This run uses the ASAP7 PDK with modified .lib files. The gates' delay, capacitance and power values were changed, so the results differ from those of the original ASAP7. The other PDK files (.lef, .gds, wire RC) are unchanged.

**src/rtl/serial_msg_transmitter_pkg.sv**
```systemverilog
// Shared framing definitions for the serial message link: type codes, TYPE/SYNC bytes,
// default payload lengths and the byte-state FSM encoding.
package serial_msg_transmitter_pkg;

  typedef logic [7:0] byte_t;

  localparam logic [1:0] MSG_PARTICLE = 2'd0;
  localparam logic [1:0] MSG_MAP      = 2'd1;

  localparam byte_t TYPE_PARTICLE_BYTE = 8'h50;
  localparam byte_t TYPE_MAP_BYTE      = 8'h4D;
  localparam byte_t DEFAULT_SYNC_BYTE  = 8'h46;

  localparam int DEFAULT_PARTICLE_LEN = 16;
  localparam int DEFAULT_MAP_LEN      = 32;

  typedef enum logic [2:0] {
    ST_IDLE,
    ST_SYNC,
    ST_TYPE,
    ST_LEN,
    ST_PAYLOAD,
    ST_CSUM
  } tx_state_t;

  typedef struct packed {
    byte_t type_byte;
    byte_t len;
  } meta_t;

  // Checksum byte that makes TYPE + LEN + payload + CSUM sum to zero mod 256.
  function automatic byte_t csum_finish(input byte_t acc);
    return 8'(8'd0 - acc);
  endfunction

endpackage

```
**src/rtl/serial_msg_transmitter_if.sv**
```systemverilog
// Byte stream towards the UART transmitter: one byte moves per tx_valid && tx_ready cycle.
interface serial_msg_transmitter_if;
  import serial_msg_transmitter_pkg::*;

  byte_t tx_data;
  logic  tx_valid;
  logic  tx_ready;

  modport master (output tx_data, output tx_valid, input tx_ready);
  modport slave  (input tx_data, input tx_valid, output tx_ready);
endinterface

```
**src/rtl/serial_msg_transmitter_fifo.sv**
```systemverilog
// Synchronous first-word-fall-through byte FIFO; count/full registered, head visible combinationally.
// Push is accepted when not full, or when full and a pop happens in the same cycle.
module msg_tx_fifo #(
  parameter int DEPTH = 32
) (
  input  logic                       clk,
  input  logic                       reset,
  input  logic [7:0]                 wr_data,
  input  logic                       wr_en,
  input  logic                       rd_en,
  output logic [7:0]                 rd_data,
  output logic                       full,
  output logic                       empty,
  output logic [$clog2(DEPTH+1)-1:0] count
);
  localparam int AW = (DEPTH > 1) ? $clog2(DEPTH) : 1;
  localparam int CW = $clog2(DEPTH + 1);

  logic [7:0]    mem [DEPTH];
  logic [AW-1:0] wr_ptr;
  logic [AW-1:0] rd_ptr;
  logic          push;
  logic          pop;

  assign empty   = (count == '0);
  assign full    = (count == CW'(DEPTH));
  assign pop     = rd_en && !empty;
  assign push    = wr_en && (!full || pop);
  assign rd_data = mem[rd_ptr];

  always_ff @(posedge clk) begin
    if (push) begin
      mem[wr_ptr] <= wr_data;
    end
  end

  // Pointers wrap naturally because DEPTH is a power of two.
  always_ff @(posedge clk) begin
    if (!reset) begin
      wr_ptr <= '0;
      rd_ptr <= '0;
      count  <= '0;
    end else begin
      if (push) wr_ptr <= wr_ptr + AW'(1);
      if (pop)  rd_ptr <= rd_ptr + AW'(1);
      case ({push, pop})
        2'b10:   count <= count + CW'(1);
        2'b01:   count <= count - CW'(1);
        default: count <= count;
      endcase
    end
  end

endmodule

```
**src/rtl/serial_msg_transmitter.sv**
```systemverilog
// Frames buffered payload bytes as SYNC, TYPE, LEN, payload, CSUM and streams them to the UART.
// Start accepted in one cycle; no bubbles between bytes; each byte held until tx_ready.
module serial_msg_transmitter
  import serial_msg_transmitter_pkg::*;
#(
  parameter int    PARTICLE_MSG_LEN = DEFAULT_PARTICLE_LEN,
  parameter int    MAP_MSG_LEN      = DEFAULT_MAP_LEN,
  parameter int    FIFO_DEPTH       = 32,
  parameter byte_t SYNC_BYTE        = DEFAULT_SYNC_BYTE
) (
  input  logic                            clk,
  input  logic                            reset,
  input  logic [7:0]                      wr_data,
  input  logic                            wr_en,
  output logic                            fifo_full,
  output logic [$clog2(FIFO_DEPTH+1)-1:0] fifo_count,
  input  logic                            msg_start,
  input  logic [1:0]                      msg_type,
  serial_msg_transmitter_if.master        tx,
  output logic                            busy,
  output logic                            done,
  output logic                            error
);
  localparam byte_t P_LEN = 8'(PARTICLE_MSG_LEN);
  localparam byte_t M_LEN = 8'(MAP_MSG_LEN);

  tx_state_t state;
  tx_state_t state_nxt;
  meta_t     meta;
  meta_t     sel_meta;
  byte_t     acc;
  byte_t     cnt;
  byte_t     fifo_head;
  byte_t     tx_dat;
  logic      fifo_empty;
  logic      type_ok;
  logic      start_ok;
  logic      tx_vld;
  logic      pop;
  logic      accept;
  logic      reject;
  logic      fin;

  msg_tx_fifo #(.DEPTH(FIFO_DEPTH)) u_fifo (
    .clk     (clk),
    .reset   (reset),
    .wr_data (wr_data),
    .wr_en   (wr_en),
    .rd_en   (pop),
    .rd_data (fifo_head),
    .full    (fifo_full),
    .empty   (fifo_empty),
    .count   (fifo_count)
  );

  always_comb begin
    sel_meta = '{type_byte: TYPE_PARTICLE_BYTE, len: P_LEN};
    type_ok  = 1'b1;
    case (msg_type)
      MSG_PARTICLE: sel_meta = '{type_byte: TYPE_PARTICLE_BYTE, len: P_LEN};
      MSG_MAP:      sel_meta = '{type_byte: TYPE_MAP_BYTE, len: M_LEN};
      default:      type_ok  = 1'b0;
    endcase
  end

  // Registered count only: a byte pushed alongside msg_start does not qualify it.
  assign start_ok = type_ok && !fifo_empty && (32'(fifo_count) >= 32'(sel_meta.len));

  always_comb begin
    state_nxt = state;
    tx_vld    = 1'b0;
    tx_dat    = 8'h00;
    pop       = 1'b0;
    accept    = 1'b0;
    reject    = 1'b0;
    fin       = 1'b0;
    case (state)
      ST_IDLE: begin
        if (msg_start) begin
          if (start_ok) begin
            accept    = 1'b1;
            state_nxt = ST_SYNC;
          end else begin
            reject = 1'b1;
          end
        end
      end
      ST_SYNC: begin
        tx_vld = 1'b1;
        tx_dat = SYNC_BYTE;
        if (tx.tx_ready) state_nxt = ST_TYPE;
      end
      ST_TYPE: begin
        tx_vld = 1'b1;
        tx_dat = meta.type_byte;
        if (tx.tx_ready) state_nxt = ST_LEN;
      end
      ST_LEN: begin
        tx_vld = 1'b1;
        tx_dat = meta.len;
        if (tx.tx_ready) state_nxt = ST_PAYLOAD;
      end
      ST_PAYLOAD: begin
        tx_vld = 1'b1;
        tx_dat = fifo_head;
        if (tx.tx_ready) begin
          pop = 1'b1;
          if (cnt == 8'd1) state_nxt = ST_CSUM;
        end
      end
      ST_CSUM: begin
        tx_vld = 1'b1;
        tx_dat = csum_finish(acc);
        if (tx.tx_ready) begin
          fin       = 1'b1;
          state_nxt = ST_IDLE;
        end
      end
      default: state_nxt = ST_IDLE;
    endcase
  end

  always_ff @(posedge clk) begin
    if (!reset) begin
      state <= ST_IDLE;
    end else begin
      state <= state_nxt;
    end
  end

  always_ff @(posedge clk) begin
    if (!reset) begin
      meta  <= '0;
      acc   <= 8'h00;
      cnt   <= 8'h00;
      done  <= 1'b0;
      error <= 1'b0;
    end else begin
      done  <= fin;
      error <= reject;
      if (accept) begin
        meta <= sel_meta;
        cnt  <= sel_meta.len;
        acc  <= 8'h00;
      end else if (tx.tx_ready && (state == ST_TYPE || state == ST_LEN || state == ST_PAYLOAD)) begin
        acc <= acc + tx_dat;
      end
      if (pop) cnt <= cnt - 8'd1;
    end
  end

  assign tx.tx_valid = tx_vld;
  assign tx.tx_data  = tx_dat;
  assign busy        = (state != ST_IDLE);

endmodule

```
**src/flat_wrapper.sv**
```systemverilog
// flat-port wrapper written by rule: the top's interface ports become plain ports
module serial_msg_transmitter_flat import serial_msg_transmitter_pkg::*;
#(
  parameter int    PARTICLE_MSG_LEN = DEFAULT_PARTICLE_LEN,
  parameter int    MAP_MSG_LEN      = DEFAULT_MAP_LEN,
  parameter int    FIFO_DEPTH       = 32,
  parameter byte_t SYNC_BYTE        = DEFAULT_SYNC_BYTE
)
  (clk, reset, wr_data, wr_en, fifo_full, fifo_count, msg_start, msg_type, busy, done, error, tx_tx_data, tx_tx_valid, tx_tx_ready);
  serial_msg_transmitter_if tx_i ();
  input  logic clk;
  input  logic reset;
  input  logic [7:0] wr_data;
  input  logic wr_en;
  output logic fifo_full;
  output logic [$clog2(FIFO_DEPTH+1)-1:0] fifo_count;
  input  logic msg_start;
  input  logic [1:0] msg_type;
  output logic busy;
  output logic done;
  output logic error;
  output wire logic [$bits(tx_i.tx_data)-1:0] tx_tx_data;
  output wire logic [$bits(tx_i.tx_valid)-1:0] tx_tx_valid;
  input wire logic [$bits(tx_i.tx_ready)-1:0] tx_tx_ready;
  assign tx_tx_data = tx_i.tx_data;
  assign tx_tx_valid = tx_i.tx_valid;
  assign tx_i.tx_ready = tx_tx_ready;
  serial_msg_transmitter #(.PARTICLE_MSG_LEN(PARTICLE_MSG_LEN), .MAP_MSG_LEN(MAP_MSG_LEN), .FIFO_DEPTH(FIFO_DEPTH), .SYNC_BYTE(SYNC_BYTE)) u_core (.clk(clk), .reset(reset), .wr_data(wr_data), .wr_en(wr_en), .fifo_full(fifo_full), .fifo_count(fifo_count), .msg_start(msg_start), .msg_type(msg_type), .tx(tx_i), .busy(busy), .done(done), .error(error));
endmodule
```
**config.mk**
```make
export PLATFORM = asap7
export DESIGN_NAME = serial_msg_transmitter_flat
export DESIGN_NICKNAME = d
export VERILOG_FILES = /design/src/rtl/serial_msg_transmitter_pkg.sv /design/src/rtl/serial_msg_transmitter_if.sv /design/src/rtl/serial_msg_transmitter_fifo.sv /design/src/rtl/serial_msg_transmitter.sv /design/src/flat_wrapper.sv
export SDC_FILE = /design/constraint.sdc
export NUM_CORES = 1
export LEC_CHECK = 0
export ABC_CLOCK_PERIOD_IN_PS = 370
export BC_NLDM_LIB_FILES = /design/modified/asap7sc7p5t_AO_RVT_FF_nldm_211120.lib /design/modified/asap7sc7p5t_INVBUF_RVT_FF_nldm_220122.lib /design/modified/asap7sc7p5t_OA_RVT_FF_nldm_211120.lib /design/modified/asap7sc7p5t_SIMPLE_RVT_FF_nldm_211120.lib /design/modified/asap7sc7p5t_SEQ_RVT_FF_nldm_220123.lib
export BUFFER_PORTS_ARGS = -buffer_cell BUFx2_ASAP7_75t_R
export CORE_MARGIN = 2
export CORE_UTILIZATION = 49
export CORNER = BC
export DETAILED_ROUTE_END_ITERATION = 16
export HOLD_SLACK_MARGIN = 5.0
export PLACE_DENSITY = 0.66
export SYNTH_ARGS = -nofsm -noshare
export SYNTH_HDL_FRONTEND = slang
export SYNTH_SLANG_ARGS = --single-unit
```
**constraint.sdc**
```tcl
# times in ps, capacitances in fF
create_clock -name clk -period 370 [get_ports clk]
set_input_delay 37 -clock clk [delete_from_list [all_inputs] [get_ports clk]]
set_output_delay 37 -clock clk [all_outputs]
set_load 2 [all_outputs]
```
**asap7_excerpts/config.mk**
```make
# Some lines of asap7/config.mk
# The design's config.mk overrides what is set with ?=.
export DONT_USE_CELLS          = *x1p*_ASAP7* *xp*_ASAP7*
export DONT_USE_CELLS          += SDF* ICG*
export MIN_ROUTING_LAYER       ?= M2
export MIN_CLK_ROUTING_LAYER   ?= M4
export MAX_ROUTING_LAYER       ?= M7
```
**asap7_excerpts/tech.lef**
```lef
# Some lines of asap7/lef/asap7_tech_1x_201209.lef
LAYER M2
  TYPE ROUTING ;
  DIRECTION HORIZONTAL ;
  WIDTH 0.018 ;
  PITCH 0.045 0.036 ;
END M2
LAYER M3
  TYPE ROUTING ;
  DIRECTION VERTICAL ;
  PITCH 0.036 ;
  WIDTH 0.018 ;
END M3
LAYER M4
  TYPE ROUTING ;
  DIRECTION HORIZONTAL ;
  PITCH 0.048 ;
  WIDTH 0.024 ;
END M4
LAYER M5
  TYPE ROUTING ;
  DIRECTION VERTICAL ;
  PITCH 0.048 ;
  WIDTH 0.024 ;
END M5
LAYER M6
  TYPE ROUTING ;
  DIRECTION HORIZONTAL ;
  PITCH 0.064 ;
  WIDTH 0.032 ;
END M6
LAYER M7
  TYPE ROUTING ;
  DIRECTION VERTICAL ;
  PITCH 0.064 ;
  WIDTH 0.032 ;
  TYPE ROUTING ;
  DIRECTION VERTICAL ;
END M7
# Some lines of asap7/lef/asap7sc7p5t_28_R_1x_220121a.lef
SITE asap7sc7p5t
  CLASS CORE ;
  SIZE 0.054 BY 0.270 ;
END asap7sc7p5t
```
**asap7_excerpts/setRC.tcl**
```tcl
# Some lines of asap7/setRC.tcl
# kohm/um and fF/um, for estimates until the routed wires are extracted.
set_layer_rc -layer M2 -resistance 4.62311E-02 -capacitance 1.84542E-01
set_layer_rc -layer M3 -resistance 3.63251E-02 -capacitance 1.53955E-01
set_layer_rc -layer M4 -resistance 2.03083E-02 -capacitance 1.89434E-01
set_layer_rc -layer M5 -resistance 1.93005E-02 -capacitance 1.71593E-01
set_layer_rc -layer M6 -resistance 1.18619E-02 -capacitance 1.76146E-01
set_layer_rc -layer M7 -resistance 1.25311E-02 -capacitance 1.47030E-01
set_wire_rc -signal -resistance 3.23151E-02 -capacitance 1.73323E-01
set_wire_rc -clock -resistance 5.13971E-02 -capacitance 1.44549E-01
```
**asap7_excerpts/modified/cells.lib**
```liberty
/* Modified .lib (not the original ASAP7 values) */
/* An excerpt, not the whole library; the values are the modified ones that the flow read. It holds,
   for a selection of cell families, the type with the most total area after synthesis of the first
   run. It also covers part of the worst setup path after layout of the first run. Some of that
   path's arcs have their delay table, with only the index points near the path's slews and loads.
   Where several tables fit an arc's edges, the slowest sets its delay; tables that set no delay on
   this path are left out. The other tables are samples, cut to their first index points. Units and
   nominal conditions, the same in each file, are given once. Everything else is left out. */
/* /design/modified/asap7sc7p5t_AO_RVT_FF_nldm_211120.lib (modified) */
library (asap7sc7p5t_AO_RVT_FF_nldm_211120) {
  delay_model : table_lookup;
  capacitive_load_unit (1,ff);
  leakage_power_unit : "1pW";
  time_unit : "1ps";
  voltage_unit : "1V";
  nom_voltage : 0.77;
  lu_table_template (delay_template_7x7_x1) {
    variable_1 : input_net_transition;
    variable_2 : total_output_net_capacitance;
  }
  power_lut_template (power_template_7x7_x1) {
    variable_1 : input_transition_time;
    variable_2 : total_output_net_capacitance;
  }
  cell (AO21x1_ASAP7_75t_R) {
    area : 0.08748;
    leakage_power () {
      value : 49.2091;
    }
    pin (Y) {
      direction : output;
      function : "(A1 * A2) + (B)";
      max_capacitance : 46.08;
      internal_power () {
        related_pin : "B";
        when : "(!A1 * !A2)";
        rise_power (power_template_7x7_x1) {
          index_1 ("5, 10");
          index_2 ("0.72, 1.44");
          values ( \
            "0.0797203, 0.0834707", \
            "0.0758925, 0.0789786" \
          );
        }
      }
    }
    pin (A1) {
      direction : input;
      capacitance : 0.78741;
    }
    pin (A2) {
      direction : input;
      capacitance : 0.8054;
    }
    pin (B) {
      direction : input;
      capacitance : 0.805768;
    }
  }
  cell (AO32x1_ASAP7_75t_R) {
    area : 0.11664;
    pin (Y) {
      direction : output;
      function : "(A1 * A2 * A3) + (B1 * B2)";
      max_capacitance : 46.08;
      timing () {
        related_pin : "A2";
        timing_sense : positive_unate;
        timing_type : combinational;
        when : "(A1 * A3 * B1 * !B2)";
        cell_fall (delay_template_7x7_x1) {
          index_1 ("10, 20");
          index_2 ("5.76, 11.52");
          values ( \
            "31.97, 44.3209", \
            "34.027, 46.3673" \
          );
        }
      }
    }
    pin (A1) {
      direction : input;
      capacitance : 0.706035;
    }
    pin (A2) {
      direction : input;
      capacitance : 0.596566;
    }
    pin (A3) {
      direction : input;
      capacitance : 0.657159;
    }
    pin (B1) {
      direction : input;
      capacitance : 0.617104;
    }
    pin (B2) {
      direction : input;
      capacitance : 0.562723;
    }
  }
}
/* /design/modified/asap7sc7p5t_INVBUF_RVT_FF_nldm_220122.lib (modified) */
library (asap7sc7p5t_INVBUF_RVT_FF_nldm_211120) {
  lu_table_template (delay_template_7x7_x1) {
    variable_1 : input_net_transition;
    variable_2 : total_output_net_capacitance;
  }
  cell (BUFx2_ASAP7_75t_R) {
    area : 0.0729;
    leakage_power () {
      value : 57.4059;
    }
    pin (Y) {
      direction : output;
      function : "A";
      max_capacitance : 92.16;
    }
    pin (A) {
      direction : input;
      capacitance : 0.69245;
    }
  }
  cell (BUFx6f_ASAP7_75t_R) {
    area : 0.1458;
    pin (Y) {
      direction : output;
      function : "A";
      max_capacitance : 184.32;
      timing () {
        related_pin : "A";
        timing_sense : positive_unate;
        timing_type : combinational;
        cell_rise (delay_template_7x7_x1) {
          index_1 ("20, 40, 80, 160");
          index_2 ("23.04, 46.08, 92.16, 184.32");
          values ( \
            "19.5198, 27.5635, 43.5401, 75.3874", \
            "22.286, 30.3683, 46.3663, 78.2697", \
            "25.9183, 33.9031, 49.9822, 81.9688", \
            "30.5134, 38.5847, 54.5652, 86.5226" \
          );
        }
      }
    }
    pin (A) {
      direction : input;
      capacitance : 1.59979;
    }
  }
  cell (INVx1_ASAP7_75t_R) {
    area : 0.04374;
    leakage_power () {
      value : 25.4406;
    }
    pin (Y) {
      direction : output;
      function : "!A";
      max_capacitance : 46.08;
      timing () {
        related_pin : "A";
        timing_sense : negative_unate;
        timing_type : combinational;
        cell_rise (delay_template_7x7_x1) {
          index_1 ("5, 10");
          index_2 ("0.72, 1.44, 2.88");
          values ( \
            "3.55216, 4.90282, 7.54763", \
            "4.56302, 6.05296, 8.68586" \
          );
        }
      }
    }
    pin (A) {
      direction : input;
      capacitance : 0.840971;
    }
  }
}
/* /design/modified/asap7sc7p5t_OA_RVT_FF_nldm_211120.lib (modified) */
library (asap7sc7p5t_OA_RVT_FF_nldm_211120) {
  lu_table_template (delay_template_7x7_x1) {
    variable_1 : input_net_transition;
    variable_2 : total_output_net_capacitance;
  }
  cell (OA211x2_ASAP7_75t_R) {
    area : 0.11664;
    leakage_power () {
      value : 96.6856;
    }
    pin (Y) {
      direction : output;
      function : "(A1 * B * C) + (A2 * B * C)";
      max_capacitance : 92.16;
      timing () {
        related_pin : "B";
        timing_sense : positive_unate;
        timing_type : combinational;
        when : "(A1 * A2 * C)";
        cell_fall (delay_template_7x7_x1) {
          index_1 ("5, 10");
          index_2 ("1.44, 2.88, 5.76");
          values ( \
            "18.411, 20.4839, 23.7765", \
            "19.5512, 21.6217, 24.9219" \
          );
        }
      }
    }
    pin (A1) {
      direction : input;
      capacitance : 0.600694;
    }
    pin (A2) {
      direction : input;
      capacitance : 0.633165;
    }
    pin (B) {
      direction : input;
      capacitance : 0.485089;
    }
    pin (C) {
      direction : input;
      capacitance : 0.49646;
    }
  }
}
/* /design/modified/asap7sc7p5t_SIMPLE_RVT_FF_nldm_211120.lib (modified) */
library (asap7sc7p5t_SIMPLE_RVT_FF_nldm_250407) {
  lu_table_template (delay_template_7x7) {
    variable_1 : input_net_transition;
    variable_2 : total_output_net_capacitance;
  }
  power_lut_template (power_template_7x7) {
    variable_1 : input_transition_time;
    variable_2 : total_output_net_capacitance;
  }
  cell (AND3x1_ASAP7_75t_R) {
    area : 0.08748;
    cell_leakage_power : 42.5583;
    leakage_power () {
      value : 42.5583;
    }
    pin (Y) {
      direction : output;
      function : "(A * B * C)";
      max_capacitance : 46.08;
      timing () {
        related_pin : "B";
        timing_sense : positive_unate;
        timing_type : combinational;
        cell_fall (delay_template_7x7) {
          index_1 ("5, 10, 20, 40");
          index_2 ("0.72, 1.44, 2.88, 5.76");
          values ( \
            "7.48333, 8.8104, 11.2285, 15.8779", \
            "8.62134, 9.95152, 12.3749, 17.0307", \
            "10.4632, 11.8265, 14.2792, 18.9471", \
            "12.9895, 14.403, 16.8909, 21.6036" \
          );
        }
      }
    }
    pin (A) {
      direction : input;
      capacitance : 0.921184;
    }
    pin (B) {
      direction : input;
      capacitance : 0.86355;
    }
    pin (C) {
      direction : input;
      capacitance : 0.910038;
    }
  }
  cell (FAx1_ASAP7_75t_R) {
    area : 0.20412;
    cell_leakage_power : 81.4408;
    leakage_power () {
      value : 81.4408;
    }
    pin (CON) {
      direction : output;
      function : "(!A * !B) + (!A * !CI) + (!B * !CI)";
      max_capacitance : 46.08;
      timing () {
        related_pin : "A";
        timing_sense : negative_unate;
        timing_type : combinational;
        cell_rise (delay_template_7x7) {
          index_1 ("5, 10, 20");
          index_2 ("0.72, 1.44, 2.88");
          values ( \
            "8.9895, 11.4086, 16.1937", \
            "9.85626, 12.2835, 17.0828", \
            "11.4418, 13.8689, 18.6803" \
          );
        }
      }
    }
    pin (SN) {
      direction : output;
      function : "(A * B * !CI) + (A * !B * CI) + (!A * B * CI) + (!A * !B * !CI)";
      max_capacitance : 46.08;
    }
    pin (A) {
      direction : input;
      capacitance : 2.92189;
    }
    pin (B) {
      direction : input;
      capacitance : 3.20603;
    }
    pin (CI) {
      direction : input;
      capacitance : 2.36134;
    }
  }
  cell (NAND2x1_ASAP7_75t_R) {
    area : 0.08748;
    cell_leakage_power : 48.195;
    leakage_power () {
      value : 48.195;
    }
    pin (Y) {
      direction : output;
      function : "(!A) + (!B)";
      max_capacitance : 46.08;
      timing () {
        related_pin : "B";
        timing_sense : negative_unate;
        timing_type : combinational;
        cell_fall (delay_template_7x7) {
          index_1 ("10, 20");
          index_2 ("0.72, 1.44");
          values ( \
            "5.09597, 6.59842", \
            "6.17171, 8.16611" \
          );
        }
      }
    }
    pin (A) {
      direction : input;
      capacitance : 1.0574;
    }
    pin (B) {
      direction : input;
      capacitance : 1.05894;
    }
  }
  cell (NOR2x1_ASAP7_75t_R) {
    area : 0.08748;
    cell_leakage_power : 38.5332;
    leakage_power () {
      value : 38.5332;
    }
    pin (Y) {
      direction : output;
      function : "(!A * !B)";
      max_capacitance : 46.08;
      timing () {
        related_pin : "A";
        timing_sense : negative_unate;
        timing_type : combinational;
        cell_rise (delay_template_7x7) {
          index_1 ("5, 10");
          index_2 ("0.72, 1.44");
          values ( \
            "4.05001, 5.1776", \
            "4.77748, 5.94106" \
          );
        }
      }
      internal_power () {
        related_pin : "B";
        rise_power (power_template_7x7) {
          index_1 ("5, 10");
          index_2 ("0.72, 1.44, 2.88");
          values ( \
            "0.349666, 0.357747, 0.364246", \
            "0.340682, 0.347383, 0.356215" \
          );
        }
      }
    }
    pin (A) {
      direction : input;
      capacitance : 1.19838;
    }
    pin (B) {
      direction : input;
      capacitance : 1.21461;
    }
  }
  cell (OR3x1_ASAP7_75t_R) {
    area : 0.08748;
    cell_leakage_power : 42.2279;
    leakage_power () {
      value : 42.2279;
    }
    pin (Y) {
      direction : output;
      function : "(A) + (B) + (C)";
      max_capacitance : 46.08;
      timing () {
        related_pin : "B";
        timing_sense : positive_unate;
        timing_type : combinational;
        cell_fall (delay_template_7x7) {
          index_1 ("5, 10, 20");
          index_2 ("1.44, 2.88, 5.76");
          values ( \
            "19.6033, 23.4357, 30.0829", \
            "20.5493, 24.3771, 31.0339", \
            "22.5275, 26.3634, 33.0203" \
          );
        }
      }
    }
    pin (A) {
      direction : input;
      capacitance : 0.634084;
    }
    pin (B) {
      direction : input;
      capacitance : 0.594791;
    }
    pin (C) {
      direction : input;
      capacitance : 0.62688;
    }
  }
  cell (XNOR2x2_ASAP7_75t_R) {
    area : 0.16038;
    cell_leakage_power : 95.7063;
    leakage_power () {
      value : 95.7063;
    }
    pin (Y) {
      direction : output;
      function : "(A * B) + (!A * !B)";
      max_capacitance : 92.16;
      timing () {
        related_pin : "A";
        timing_sense : non_unate;
        timing_type : combinational;
        cell_rise (delay_template_7x7) {
          index_1 ("5, 10");
          index_2 ("1.44, 2.88, 5.76");
          values ( \
            "15.9662, 17.7121, 20.8466", \
            "16.8558, 18.6059, 21.7373" \
          );
        }
      }
    }
    pin (A) {
      direction : input;
      capacitance : 1.26622;
    }
    pin (B) {
      direction : input;
      capacitance : 1.18678;
    }
  }
}
/* /design/modified/asap7sc7p5t_SEQ_RVT_FF_nldm_220123.lib (modified) */
library (asap7sc7p5t_SEQ_RVT_FF_nldm_220123) {
  lu_table_template (delay_template_7x7) {
    variable_1 : input_net_transition;
    variable_2 : total_output_net_capacitance;
  }
  power_lut_template (passive_power_template_7x1) {
    variable_1 : input_transition_time;
  }
  cell (DFFHQNx1_ASAP7_75t_R) {
    area : 0.2916;
    leakage_power () {
      value : 78.363;
    }
    pin (QN) {
      direction : output;
      function : "IQN";
      max_capacitance : 46.08;
    }
    pin (CLK) {
      direction : input;
      capacitance : 0.741254;
      internal_power () {
        when : "(!D * !QN)";
        fall_power (passive_power_template_7x1) {
          index_1 ("5, 10");
          values ( \
            "0.496358, 0.492351" \
          );
        }
      }
    }
    pin (D) {
      direction : input;
      capacitance : 0.882317;
    }
    ff (IQN,IQNN) {
      clocked_on : "CLK";
      next_state : "!D";
    }
  }
  cell (DFFHQNx3_ASAP7_75t_R) {
    area : 0.32076;
    pin (QN) {
      direction : output;
      function : "IQN";
      max_capacitance : 92.16;
      timing () {
        related_pin : "CLK";
        timing_sense : non_unate;
        timing_type : rising_edge;
        cell_rise (delay_template_7x7) {
          index_1 ("5, 10, 20, 40");
          index_2 ("5.76, 11.52, 23.04, 46.08");
          values ( \
            "53.3311, 61.6182, 74.7789, 97.4726", \
            "54.9377, 63.2023, 76.3485, 99.0977", \
            "57.5714, 65.8527, 79.0293, 101.709", \
            "61.4175, 69.7015, 82.8747, 105.519" \
          );
        }
      }
    }
    pin (CLK) {
      direction : input;
      capacitance : 0.741487;
    }
    pin (D) {
      direction : input;
      capacitance : 0.88273;
    }
    ff (IQN,IQNN) {
      clocked_on : "CLK";
      next_state : "!D";
    }
  }
}
```
(results with the modified .lib)
### Word level (Yosys, flattened, before mapping)

Memories as Yosys holds them, arrays and structs flattened. A register that Yosys moved wholly into a read port is not among the register bits.
Cells that the tools add are included.

* bits in registers: 53
* memory bits (writable): 256
* input bits: 15
* output and inout bits: 19
* memories: 1

Memories
* u_core.u_fifo.mem: depth 32, width 8, read ports 1, clocked after Yosys merged registers in 1, wr ports 1, line serial_msg_transmitter_fifo.sv:19 `logic [7:0] mem [DEPTH];`

* add/sub/neg operators: 7
* $lt $le $gt $ge: 1
* equal/unequal tests: 18
* muxes and demuxes: 26
* bitwise gates (word level): 1
* reduce and logical (&&, ||, !) cells: 22

Operator list (number)
* $pmux 8 s5: 1
* $mux 3: 8
* $pmux 3 s6: 1
* $mux 8: 2
* $mux 13: 1
* $ne 2x2->1 const B: 6
* $pmux 6 s2: 1
* $add 5x1->5 const B: 2
* $mux 1: 10
* $mux 5: 2
* $add 8x8->8: 1
* $eq 8x1->1 const B: 1
* $ge 6x8->1: 1
* $reduce_and 8->1: 1
* $sub 1x8->8 const A: 1
* $sub 8x1->8 const B: 1
* $add 6x1->6 const B: 1
* $eq 3x2->1 const B: 2
* $eq 3x3->1 const B: 2
* $eq 6x6->1 const B: 1
* $logic_not 6->1: 1
* $sub 6x1->6 const B: 1
* $logic_and 1x1->1: 5
* $reduce_or 5->1: 1
* other kinds (14): 21

### Logic depth before layout (Yosys ltp)

Gate-level depths: netlist of the first run.

* depth in word-level cells: 10
* gate-level depth with buffers: 17
* gate-level depth less buffers: 15

### Hierarchy

Synthesis of the first run repeated with hierarchy kept, for this count alone.

* cell total of the unflattened synthesis: 1824
* area total of the unflattened synthesis: 222.622 um^2

By module, submodules not included
* msg_tx_fifo: times used 1, cells an instance 1558, area each 192.412 um^2
* serial_msg_transmitter: times used 1, cells an instance 266, area each 30.210 um^2

### Worst setup path before layout of the first run

OpenSTA, ideal clock, no wires.

* path type: register to register
* start point: register (tool-made name)
* end point: register u_core.acc[6]
* library setup time: 15.4 ps
* data arrival time: 296.5 ps
* data required time: 354.6 ps
* slack: 58.0 ps
* cell stages (with the launch flop): 17
* path through: DFFHQNx1 > BUFx3 > BUFx2 > NAND2x1 > OA211x2 > OR5x1 > AO21x1 > AO21x2 > FAx1 > INVx1 > MAJx2 > MAJx2 > MAJx2 > MAJx2 > XOR2x2 > AO21x1 > AND3x1

RTL lines
* to (signal assigned): line serial_msg_transmitter.sv:146 `acc <= acc + tx_dat;`
* to (decl): line serial_msg_transmitter.sv:31 `byte_t acc;`

### Use of the excerpt's cells after synthesis of the first run

Cells by type
* DFFHQNx1: number 301, area 87.772 um^2
* AO21x1: number 245, area 21.433 um^2
* NOR2x1: number 245, area 21.433 um^2
* NAND2x1: number 174, area 15.222 um^2
* OA211x2: number 120, area 13.997 um^2
* BUFx2: number 120, area 8.748 um^2
* INVx1: number 148, area 6.474 um^2
* OR3x1: number 66, area 5.774 um^2
* AND3x1: number 55, area 4.811 um^2
* XNOR2x2: number 12, area 1.925 um^2
* AO32x1: number 7, area 0.816 um^2
* FAx1: number 3, area 0.612 um^2
* BUFx6f: number 2, area 0.292 um^2
* types not in the excerpt (27): number 226, area 24.538 um^2
* total: number 1724, area 213.845 um^2

### Slew, load and delay along the final worst setup path of the first run

Extracted parasitics: loads include the wires, and delays are computed at the effective capacitance, not at the whole load.

* path type: register to output
* clock arrival at the launching flip-flop: 56.7 ps

Arcs
* DFFHQNx3: pins CLK->QN, transitions rise->rise, wire delay to the input 0.0 ps, input transition 10.3 ps, output load 13.08 fF, arc delay 64.5 ps, output arrival 121.2 ps
* BUFx6f: pins A->Y, transitions rise->rise, wire delay to the input 1.9 ps, input transition 44.2 ps, output load 51.71 fF, arc delay 21.7 ps, output arrival 144.8 ps
* BUFx3: pins A->Y, transitions rise->rise, wire delay to the input 23.8 ps, input transition 83.5 ps, output load 8.69 fF, arc delay 24.3 ps, output arrival 192.9 ps
* NAND2x1: pins B->Y, transitions rise->fall, wire delay to the input 0.5 ps, input transition 17.4 ps, output load 0.60 fF, arc delay 5.6 ps, output arrival 199.0 ps
* OA211x2: pins B->Y, transitions fall->fall, wire delay to the input 0.0 ps, input transition 6.8 ps, output load 0.68 fF, arc delay 17.7 ps, output arrival 216.7 ps
* OR3x1: pins C->Y, transitions fall->fall, wire delay to the input 0.0 ps, input transition 8.1 ps, output load 1.52 fF, arc delay 20.7 ps, output arrival 237.5 ps
* AND3x1: pins B->Y, transitions fall->fall, wire delay to the input 0.2 ps, input transition 12.1 ps, output load 1.58 fF, arc delay 10.5 ps, output arrival 248.1 ps
* OR3x1: pins B->Y, transitions fall->fall, wire delay to the input 0.2 ps, input transition 7.5 ps, output load 1.99 fF, arc delay 21.3 ps, output arrival 269.7 ps
* AO32x1: pins A2->Y, transitions fall->fall, wire delay to the input 0.6 ps, input transition 14.5 ps, output load 6.70 fF, arc delay 34.4 ps, output arrival 304.7 ps
* BUFx2: pins A->Y, transitions fall->fall, wire delay to the input 0.8 ps, input transition 35.9 ps, output load 2.53 fF, arc delay 18.0 ps, output arrival 323.6 ps

* data arrival time: 324.1 ps
* data required time: 333.0 ps
* slack: 8.9 ps

(results with the modified .lib)
==> results by group, run 1 <==
Outcome
  • Status: completed

Drt
  • Post-Route WL: 4430 um
  • Final ANT Viol Nets: 0
  • Drt initial violations: 256
  • Vias: 14500
  • Drt first pass iters: 4
  • M2 WL: 1910 um
  • WL M4: 384 um
  • Routed M3 length: 2040 um
  • Post-route DRC: 0
  • Drt wl/cell: 2.38 um
  • Via-to-Cell Ratio: 7.76

Power
  • Clock share of power: 46.2%
  • Register share of total power: 40.6%
  • Internal: 1.61 mW
  • Gate power share: 13.2%
  • Total power: 2.42 mW
  • PD cells: 10900 nW/um^2
  • Switching Fraction: 33.2%
  • Maximum VDD drop: 4.08 mV
  • P_leak: 102 nW
  • Sw power: 0.802 mW

Worst setup path
  • Critical Path AT: 324 ps
  • Setup crit start kind: flop
  • Cell family with the largest share of critical-path delay: flip-flops
  • Worst setup EP type: output port
  • WP data required: 333 ps
  • CP most frequent cell: OR3x1
  • Critical path class: reg2out
  • Crit path buffers/inverters: 3
  • Critical Path Max Stage Delay: 65 ps
  • Crit Path Max Fanout: 52
  • Worst path cell trace: BUFx6f, BUFx3, NAND2x1, OA211x2, OR3x1, AND3x1, OR3x1, AO32x1, BUFx2
  • Critical Path Slowest Stage Cell: DFFHQNx3

Worst hold path
  • Worst hold start: reset
  • Worst min path class: in2reg

Synthesis
  • Ys Warns: 1
  • Mapped Area: 214 sq um
  • Mapped Nets: 1742
  • Cell taking the most area after synthesis: DFFHQNx1
  • Largest cells by area after synthesis: DFFHQNx1, AO21x1, NOR2x1
  • Register area share after synthesis: 41.0%
  • Commonest cells post-synth: DFFHQNx1, AO21x1, NOR2x1
  • XOR/XNOR Fraction of Synth Area: 1.27%
  • Unique masters post-synth: 40
  • Post-synthesis adder-cell area fraction: 0.532%
  • Ys async rst share: 0%
  • Simple-gate share of the synthesized area: 26.6%
  • Average size of a mapped cell: 0.124 sq um
  • Most frequent cell after synthesis: DFFHQNx1
  • Largest family of logic cells by synthesized area: simple AND/OR/NAND/NOR gates
  • #FFs+latches synth: 301
  • Post-Synthesis Cells: 1724
  • Main synth FF type: DFFHQNx1
  • Post-synthesis compound-gate area fraction: 22.7%
  • Yosys top cell area share: 41.0%

Global route
  • Grt ovf: 0
  • Overall routing resource usage: 8.45%
  • Largest net degree at the start of global routing: 76
  • Vias in the first global route: 12600
  • First-pass GRT wire length: 6790 um

Job
  • Max-Cap Viols: 0

Place
  • Dpl cells: 1798
  • IO Port Bufs: 33
  • Post-DP HPWL: 2920 um
  • GPL Wtd Cong: 0.577
  • Place WS: 24.8 ps

Cells and area
  • Core Util, Final: 52.1%
  • N_diodes: 0
  • NumNets Final: 1710
  • Area of the multi-input gates: 109 sq um
  • Share of layout cells above drive strength 1: 23.3%
  • Fin cells: 1861
  • Fillers: 2199
  • Register Area: 87.8 sq um
  • Synthesis-to-finish area growth: 3.91%

Clock network
  • Resize count post-CTS: 0
  • Worst-skew pair later-pin latency: 58 ps
  • Clk slew on worst S/H paths: 10 ps
  • Clock root buffer master: BUFx4
  • TritonCTS clock tree: done
  • CTS Buf Count: 38
  • Number of hold buffers added after CTS: 6
  • H-tree depth: 2
  • Post-CTS Setup Bufs: 0
  • Clk buf depth: 3
  • Clk sinks: 301

Timing
  • Setup ws final: 8.91 ps
  • Fin Setup TNS: 0 ps
  • F_max: 2770 MHz
  • Slew margin rel.: 64.3%
  • Clock Skew: 4.42 ps
  • Max-slew violation count: 0
  • Worst slew pin tran: 114 ps
  • RSZ-0062 raised after global routing: no
  • Crit share post-route: 97.6%
  • Fin crit period: 361 ps
  • Final Hold Viols: 0
  • Final-report setup violation count: 0

Floorplanning
  • Num rows: 76
  • Starting density of the core: 50.1%
  • Placeable Area: 427 sq um
  • IO Pins: 34
  • Die footprint: 620 sq um
  • Die Wd: 24.9 um
  • Die Y: 24.9 um
==> routing by layer <==
metal  GRT usage (%)  up-vias  part of all wire (%)
M7                 0        -                     0
M6                 0        0                  0.20
M5              1.59        4                   1.8
M4              1.84       82                   8.7
M3              16.4      691                    46
M2              21.3     7999                    43
M1                 -     5674                     -
==> area by class of cell <==
class	count	area share, %
inverters	150	2.97
repair buffers	61	2.46
clock buffers	57	3.90
flip-flops and latches	301	39.5
well taps	152	1.99
multi-input cells	1140	49.2
==> power groups by stage <==
stage / sequential [mW] / combinational (mW) / clock [mW]
after floorplan: 0.997 / 0.283 / 0
after global placement: 1.01 / 0.315 / 0
after detailed placement: 1.01 / 0.317 / 0
after CTS: 0.982 / 0.320 / 1.12
after global routing: 0.986 / 0.336 / 1.16
final: 0.981 / 0.320 / 1.12
==> worst reg2reg max path, stage delays in order (launching register included) <==
cell	delay [ps]
DFFHQNx3	67
BUFx6f	24
BUFx3	45
OA211x2	19
OR3x1	19
AND3x1	8
OR3x1	23
AO32x1	27
OR2x2	20
AO21x1	17
OA211x2	22
OR4x1	28
AO21x1	17
OAI21x1	5
==> final timing paths <==
path              cells after the start                        to  slack (ps)
hold reg to reg                       2  u_core.u_fifo.mem[22][6]          41
setup / recovery                      9             tx_tx_data[5]           9
setup reg to reg                     13             u_core.acc[7]          18
hold / removal                        2             u_core.cnt[5]           9
==> state kept, by name (all words and copies together) (netlist names), named ones only <==
signal and cells:
u_core.acc 8, u_core.cnt 8, u_core.done 1, u_core.error 1, u_core.meta 3, u_core.state 3
u_core.u_fifo.count 6, u_core.u_fifo.mem 256, u_core.u_fifo.rd_ptr 5, u_core.u_fifo.wr_ptr 5
==> logic make-up (layout without fill, tap and decap cells) <==
family / after synthesis / in the layout
adder cells (fa/ha/maj): 7 / 7
XOR/XNOR: 17 / 17
buffers and inverters: 283 / 268
AND/OR/NAND/NOR: 641 / 641
AO/OA/AOI/OAI: 475 / 475
flip-flops: 301 / 301
==> metrics by stage <==
step           hold slack, ps  instance area [sq um]
2_1_floorplan            38.6                    214
3_3_place_gp             40.6                    213
3_5_place_dp             40.5                    213
4_1_cts                  5.90                    222
5_1_grt                  6.20                    222
6_report                 8.83                    222
==> placed cells by master (no fill, tap or decap), drive strengths merged <==
master  count
MAJ         4
AO222       2
OAI21      16
INV       150
AND5        5
AOI22       1
AO211       1
OA21       55
AO21      246
AND3       55
OR5         5
OA211     120
XOR2        5
NAND3       1
AOI211      6
BUF       118
OR4         7
FA          3
AO32        7
AOI21      11
AND2       42
AND4       13
NAND2     174
NOR2      246
OA31        2
AO33        4
OR3        66
AO221       3
DFFHQN    301
XNOR2      12
AO31        1
OR2        27
Note: power is estimated with default switching activity, not from simulation.
==> inputs of run 2 (changes only) <==
--- a/config.mk
+++ b/config.mk
@@ -5,10 +5,10 @@
 export SDC_FILE = /design/constraint.sdc
 export NUM_CORES = 1
 export LEC_CHECK = 0
+export ABC_AREA = 1
 export ABC_CLOCK_PERIOD_IN_PS = 370
 export BC_NLDM_LIB_FILES = /design/modified/asap7sc7p5t_AO_RVT_FF_nldm_211120.lib /design/modified/asap7sc7p5t_INVBUF_RVT_FF_nldm_220122.lib /design/modified/asap7sc7p5t_OA_RVT_FF_nldm_211120.lib /design/modified/asap7sc7p5t_SIMPLE_RVT_FF_nldm_211120.lib /design/modified/asap7sc7p5t_SEQ_RVT_FF_nldm_220123.lib
 export BUFFER_PORTS_ARGS = -buffer_cell BUFx2_ASAP7_75t_R
-export CORE_MARGIN = 2
 export CORE_UTILIZATION = 49
 export CORNER = BC
 export DETAILED_ROUTE_END_ITERATION = 16
(results with the modified .lib)
==> run 2 against run 1 <==
  * The flow now finishes with violations (negative setup slack)
  * Sequential power is essentially flat
  * Global-route usage grew 1.1 points
  * Final cell count grew 5.3%
  * Area after synthesis grew 9.2%
  * Critical endpoint is now tx_tx_data[6]
  * Largest cell class unchanged
  * Largest power group is now sequential cells
==> results by group, run 2 <==
Outcome
  • Status: finished, violations left
  • Failing checks: negative setup slack

Floorplanning
  • Starting density of the core: 49.7%
  • Placeable Area: 470 sq um
  • Die footprint: 568 sq um
  • IO Pins: 34
  • Num rows: 80
  • Die Y: 23.8 um
  • Die Wd: 23.8 um

Cells and area
  • Most common cell after layout, fill and taps aside: NOR2x1
  • Top reg by flops: u_core.u_fifo.mem
  • Share of layout cells above drive strength 1: 24.3%
  • Synthesis-to-finish area growth: 2.22%
  • Fillers: 2382
  • Layout Cell Area excl Fill: 239 sq um
  • NumNets Final: 1808
  • N_diodes: 0
  • Largest regs: u_core.u_fifo.mem: 256 flops, u_core.acc: 8 flops, u_core.cnt: 8 flops
  • Largest register FFs: 256
  • Fin cells: 1960
  • Commonest cells after routing, fill and taps aside: NOR2x1, DFFHQNx1, OA21x2, NAND2x1, OAI21x1
  • Core Util, Final: 50.8%

Drt
  • Drt initial violations: 225
  • Vias: 14800
  • Drt wl/cell: 2.29 um
  • Via-to-Cell Ratio: 7.53
  • Final ANT Viol Nets: 0
  • Drt first pass iters: 3
  • Post-Route WL: 4490 um
  • Post-route DRC: 0

Worst setup path
  • WP data required: 333 ps
  • Setup crit start kind: flop
  • CP endpoint: tx_tx_data[6]
  • R2r setup slk: 18 ps
  • Critical Path AT: 337 ps
  • Register-to-Register Path Depth: 15
  • R2R Path End: u_core.acc[4]
  • Worst setup EP type: output port
  • Critical path class: reg2out
  • Crit Path Max Fanout: 135

Synthesis
  • Ys async rst share: 0%
  • Commonest cells post-synth: NOR2x1, DFFHQNx1, OA21x2
  • Most frequent cell after synthesis: NOR2x1
  • Largest cells by area after synthesis: DFFHQNx1, NOR2x1, OA21x2
  • Mapped Nets: 1854
  • Register area share after synthesis: 37.6%
  • Yosys top cell area share: 37.6%
  • #FFs+latches synth: 301
  • Unique masters post-synth: 42
  • Mapped Area: 234 sq um
  • Ys Warns: 1
  • Cell taking the most area after synthesis: DFFHQNx1
  • Post-Synthesis Cells: 1836
  • Main synth FF type: DFFHQNx1
  • Average size of a mapped cell: 0.127 sq um

Clock network
  • Number of hold buffers added after CTS: 7
  • TritonCTS clock tree: done
  • Clk buf depth: 3
  • Clk sinks: 301
  • Post-CTS Setup Bufs: 0
  • Worst-skew pair later-pin latency: 55 ps
  • CTS Buf Count: 17
  • H-tree depth: 1
  • Clk slew on worst S/H paths: 17 ps
  • Clock root buffer master: BUFx8
  • Resize count post-CTS: 0

Timing
  • Slew margin rel.: 11.8%
  • Final Hold Viols: 0
  • Crit share post-route: 101%
  • F_max: 2680 MHz
  • RSZ-0062 raised after global routing: no
  • Clock Skew: 8.08 ps
  • Hold_ws: 11.8 ps
  • Setup ws final: -3.56 ps
  • Max-slew violation count: 0
  • Worst slew pin tran: 282 ps
  • Fin crit period: 374 ps
  • Fin Setup TNS: -4.09 ps
  • Final-report setup violation count: 2

Power
  • Total power: 2.83 mW
  • Maximum VDD drop: 7.53 mV
  • PD cells: 11900 nW/um^2
  • P_leak: 115 nW

Place
  • Post-DP HPWL: 2880 um
  • DP Area: 232 sq um
  • Place WS: 77.2 ps
  • GPL Wtd Cong: 0.564
  • Dpl cells: 1924
  • IO Port Bufs: 33

Global route
  • Vias in the first global route: 13200
  • Overall routing resource usage: 9.53%
  • Grt ovf: 0
  • Largest net degree at the start of global routing: 136
  • First-pass GRT wire length: 7010 um

Job
  • Max-Cap Viols: 0

Worst hold path
  • Worst hold start: msg_type[0]
  • Worst min path class: in2reg
run 2: where the power goes:
group	internal, mW	total, mW	switching (mW)
clock network	0.438	1.00	0.563
registers	0.923	1.01	0.0856
logic	0.279	0.824	0.545
run 2: cell type report:
cell class	instances	area [sq um]	share of cell area, %
multi-input cells	1302	130	54.3
flip-flops and latches	301	87.8	36.8
clock buffers	24	5.99	2.51
repair buffers	59	5.16	2.16
inverters	109	5.04	2.11
well taps	160	4.67	1.95
clock inverters	5	0.394	0.165
run 2: worst min-delay path by stage:
stage	to	cells past startpoint
floorplan	u_core.done	1
global placement	u_core.u_fifo.mem[26][7]	2
detailed placement	u_core.u_fifo.mem[6][3]	2
CTS	u_core.meta[11]	4
global route	u_core.meta[11]	4
finish	u_core.meta[11]	4
run 2: per-layer routing:
layer / global-route usage [%] / vias up / wire length, um
M3: 18.8 / 598 / 2110
M6: 0 / 0 / 0
M5: 1.33 / 0 / 86
M4: 1.13 / 59 / 287
M7: 0 / - / 0
M2: 25.0 / 8228 / 2000
M1: - / 5865 / -
run 2: cells by family after synthesis:
logic type / Yosys count / share of synthesized area (%)
AND/OR/NAND/NOR: 747 / 30.0
AO/OA/AOI/OAI: 541 / 24.5
XOR/XNOR: 10 / 0.687
buffers and inverters: 233 / 6.91
flip-flops: 301 / 37.6
adder cells (fa/ha/maj): 4 / 0.318
run 2: critical path, stage by stage, from the launching register on:
cell      delay (ps)
DFFHQNx3          55
BUFx24            25
AOI211x1          46
NOR2x1             9
NOR2x1             6
OAI21x1            7
NOR2x1             7
NOR2x1            10
NOR2x1            10
INVx1              5
BUFx2             11
==> inputs of run 3 (changes only) <==
--- a/config.mk
+++ b/config.mk
@@ -9,6 +9,7 @@
 export ABC_CLOCK_PERIOD_IN_PS = 370
 export BC_NLDM_LIB_FILES = /design/modified/asap7sc7p5t_AO_RVT_FF_nldm_211120.lib /design/modified/asap7sc7p5t_INVBUF_RVT_FF_nldm_220122.lib /design/modified/asap7sc7p5t_OA_RVT_FF_nldm_211120.lib /design/modified/asap7sc7p5t_SIMPLE_RVT_FF_nldm_211120.lib /design/modified/asap7sc7p5t_SEQ_RVT_FF_nldm_220123.lib
 export BUFFER_PORTS_ARGS = -buffer_cell BUFx2_ASAP7_75t_R
+export CORE_ASPECT_RATIO = 0.75
 export CORE_UTILIZATION = 49
 export CORNER = BC
 export DETAILED_ROUTE_END_ITERATION = 16
(results with the modified .lib)
==> run 3 against run 2 <==
  * The flow now finishes without violations
  * Critical path depth unchanged
  * Final cell count up 0.66%
  * Flip-flop and latch count unchanged
  * Routed wire length up 2.9%
  * Die area up 0.16%
  * Non-clock buffer count up 1
  * Sequential share of layout area down 0.092 points
  * Fmax up 14%
  * Hold slack worse by 3.6 ps
  * Highest routed layer unchanged
==> results by group, run 3 (same netlist as run 2, synthesis figures left out) <==
Place
  • Post-DP HPWL: 3020 um
  • GPL Wtd Cong: 0.569
  • Dpl cells: 1938
  • IO Port Bufs: 33

Floorplanning
  • IO Pins: 34
  • Num rows: 69
  • Die footprint: 569 sq um
  • Die Y: 20.9 um
  • Die Wd: 27.2 um
  • Starting density of the core: 49.8%
  • Placeable Area: 469 sq um

Cells and area
  • Most common cell after layout, fill and taps aside: NOR2x1
  • Largest regs: u_core.u_fifo.mem: 256 flops, u_core.acc: 8 flops, u_core.cnt: 8 flops
  • NumNets Final: 1808
  • Commonest cells after routing, fill and taps aside: NOR2x1, DFFHQNx1, OA21x2, NAND2x1, OAI21x1
  • Largest register FFs: 256
  • Share of layout cells above drive strength 1: 24.3%
  • Synthesis-to-finish area growth: 2.48%
  • N_diodes: 0
  • Fin cells: 1973
  • Top reg by flops: u_core.u_fifo.mem

Worst setup path
  • Critical Path Slowest Stage Cell: DFFHQNx3
  • Critical Path AT: 290 ps
  • CP most frequent cell: NOR2x1
  • Setup crit start kind: flop
  • Worst path cell trace: BUFx6f, AOI211x1, NOR2x1, NOR2x1, OAI21x1, NOR2x1, NOR2x1, NOR2x1, INVx1, BUFx2
  • WP data required: 333 ps
  • Crit Path Max Fanout: 62
  • Critical path class: reg2out
  • Critical Path Max Stage Delay: 55 ps
  • Worst setup EP type: output port

Power
  • Clock share of power: 36.1%
  • P_leak: 115 nW
  • Internal: 1.67 mW
  • Register share of total power: 35.2%
  • Sw power: 1.20 mW
  • Switching Fraction: 41.8%
  • PD cells: 12000 nW/um^2
  • Gate power share: 28.7%
  • Maximum VDD drop: 4.13 mV

Drt
  • Post-Route WL: 4620 um
  • Vias: 15100
  • Drt initial violations: 251
  • Final ANT Viol Nets: 0
  • Via-to-Cell Ratio: 7.64
  • Drt wl/cell: 2.34 um
  • Post-route DRC: 0
  • Drt first pass iters: 3

Timing
  • Crit share post-route: 88.5%
  • RSZ-0062 raised after global routing: no
  • Worst slew pin tran: 176 ps
  • Fin Setup TNS: 0 ps
  • Clock Skew: 12.8 ps
  • Final Hold Viols: 0
  • F_max: 3050 MHz
  • Max-slew violation count: 0
  • Slew margin rel.: 45.1%
  • Final-report setup violation count: 0
  • Fin crit period: 327 ps

Clock network
  • Clk sinks: 301
  • TritonCTS clock tree: done
  • Clock root buffer master: BUFx8
  • CTS Buf Count: 16
  • Worst-skew pair later-pin latency: 61 ps
  • Clk slew on worst S/H paths: 28 ps
  • H-tree depth: 1
  • Clk buf depth: 3

Global route
  • Overall routing resource usage: 9.69%
  • First-pass GRT wire length: 7110 um
  • Grt ovf: 0
  • Vias in the first global route: 13100
  • Largest net degree at the start of global routing: 74

Job
  • Max-Cap Viols: 0

Outcome
  • Status: completed

Worst hold path
  • Worst min path class: in2reg
  • Worst hold start: wr_data[5]
## run 3: through the flow
| step | util, % | area, sq um | total power, mW | worst slack, ps | hold WS, ps |
|---|---|---|---|---|---|
| 2_1_floorplan | - | 234 | 1.77 | 107 | 34.5 |
| 3_3_place_gp | 49.5 | 232 | 1.85 | 90.7 | 40.7 |
| 3_5_place_dp | 49.5 | 232 | 1.86 | 89.8 | 40.7 |
| 4_1_cts | 51.0 | 239 | 2.87 | 52.8 | 9.42 |
| 5_1_grt | 51.0 | 239 | 2.94 | 39.1 | 9.60 |
| 6_report | 51.0 | 239 | 2.86 | 42.6 | 8.18 |
## run 3: power by group through the flow
stage | Combinational [mW] | Sequential, mW | Clock (mW)
after CTS | 0.823 | 1.01 | 1.04
after floorplan | 0.748 | 1.02 | 0
after global placement | 0.813 | 1.04 | 0
after global routing | 0.861 | 1.01 | 1.07
after detailed placement | 0.818 | 1.04 | 0
final | 0.823 | 1.01 | 1.03
## run 3: worst max-delay path, delay by kind of cell (launching register included)
| family | cells | cell delay (ps) |
|---|---|---|
| DFF | 1 | 55 |
| and+or+nand+nor | 5 | 43 |
| AOI/OAI and AO/OA | 2 | 46 |
| buffers and inverters | 3 | 35 |
## run 3: metal layers
layer	wire, um	share of wire, %	vias to the layer above	track usage (%)
M1	-	-	5865	-
M6	0	0	0	0
M5	61	1.3	0	1.08
M3	1990	43	654	17.1
M4	363	7.9	54	1.76
M7	0	0	-	0
M2	2200	48	8506	27.5
## run 3: path summary, 6_finish.rpt
path         slack (ps)  cells after the start                       end
max                  43                     10             tx_tx_data[6]
min                   8                      2  u_core.u_fifo.mem[22][5]
max reg2reg          85                     15             u_core.acc[4]
min reg2reg          41                      2   u_core.u_fifo.mem[9][7]
## run 3: timing repair
action / 4_1_cts / 5_1_grt
endpoints found under the hold margin: 4 / 0
setup buffers: 0 / 0
gates resized for setup: 0 / 0
hold buffers: 7 / 0
setup endpoints to repair: 0 / 0
## run 3: cell type report
cell class,instances,area [sq um]
flip-flops and latches,301,87.8
inverters,109,5.03
multi-input cells,1302,130
well taps,173,5.04
fillers,2363,230
clock buffers,26,6.56
clock inverters,2,0.146
repair buffers,60,5.07
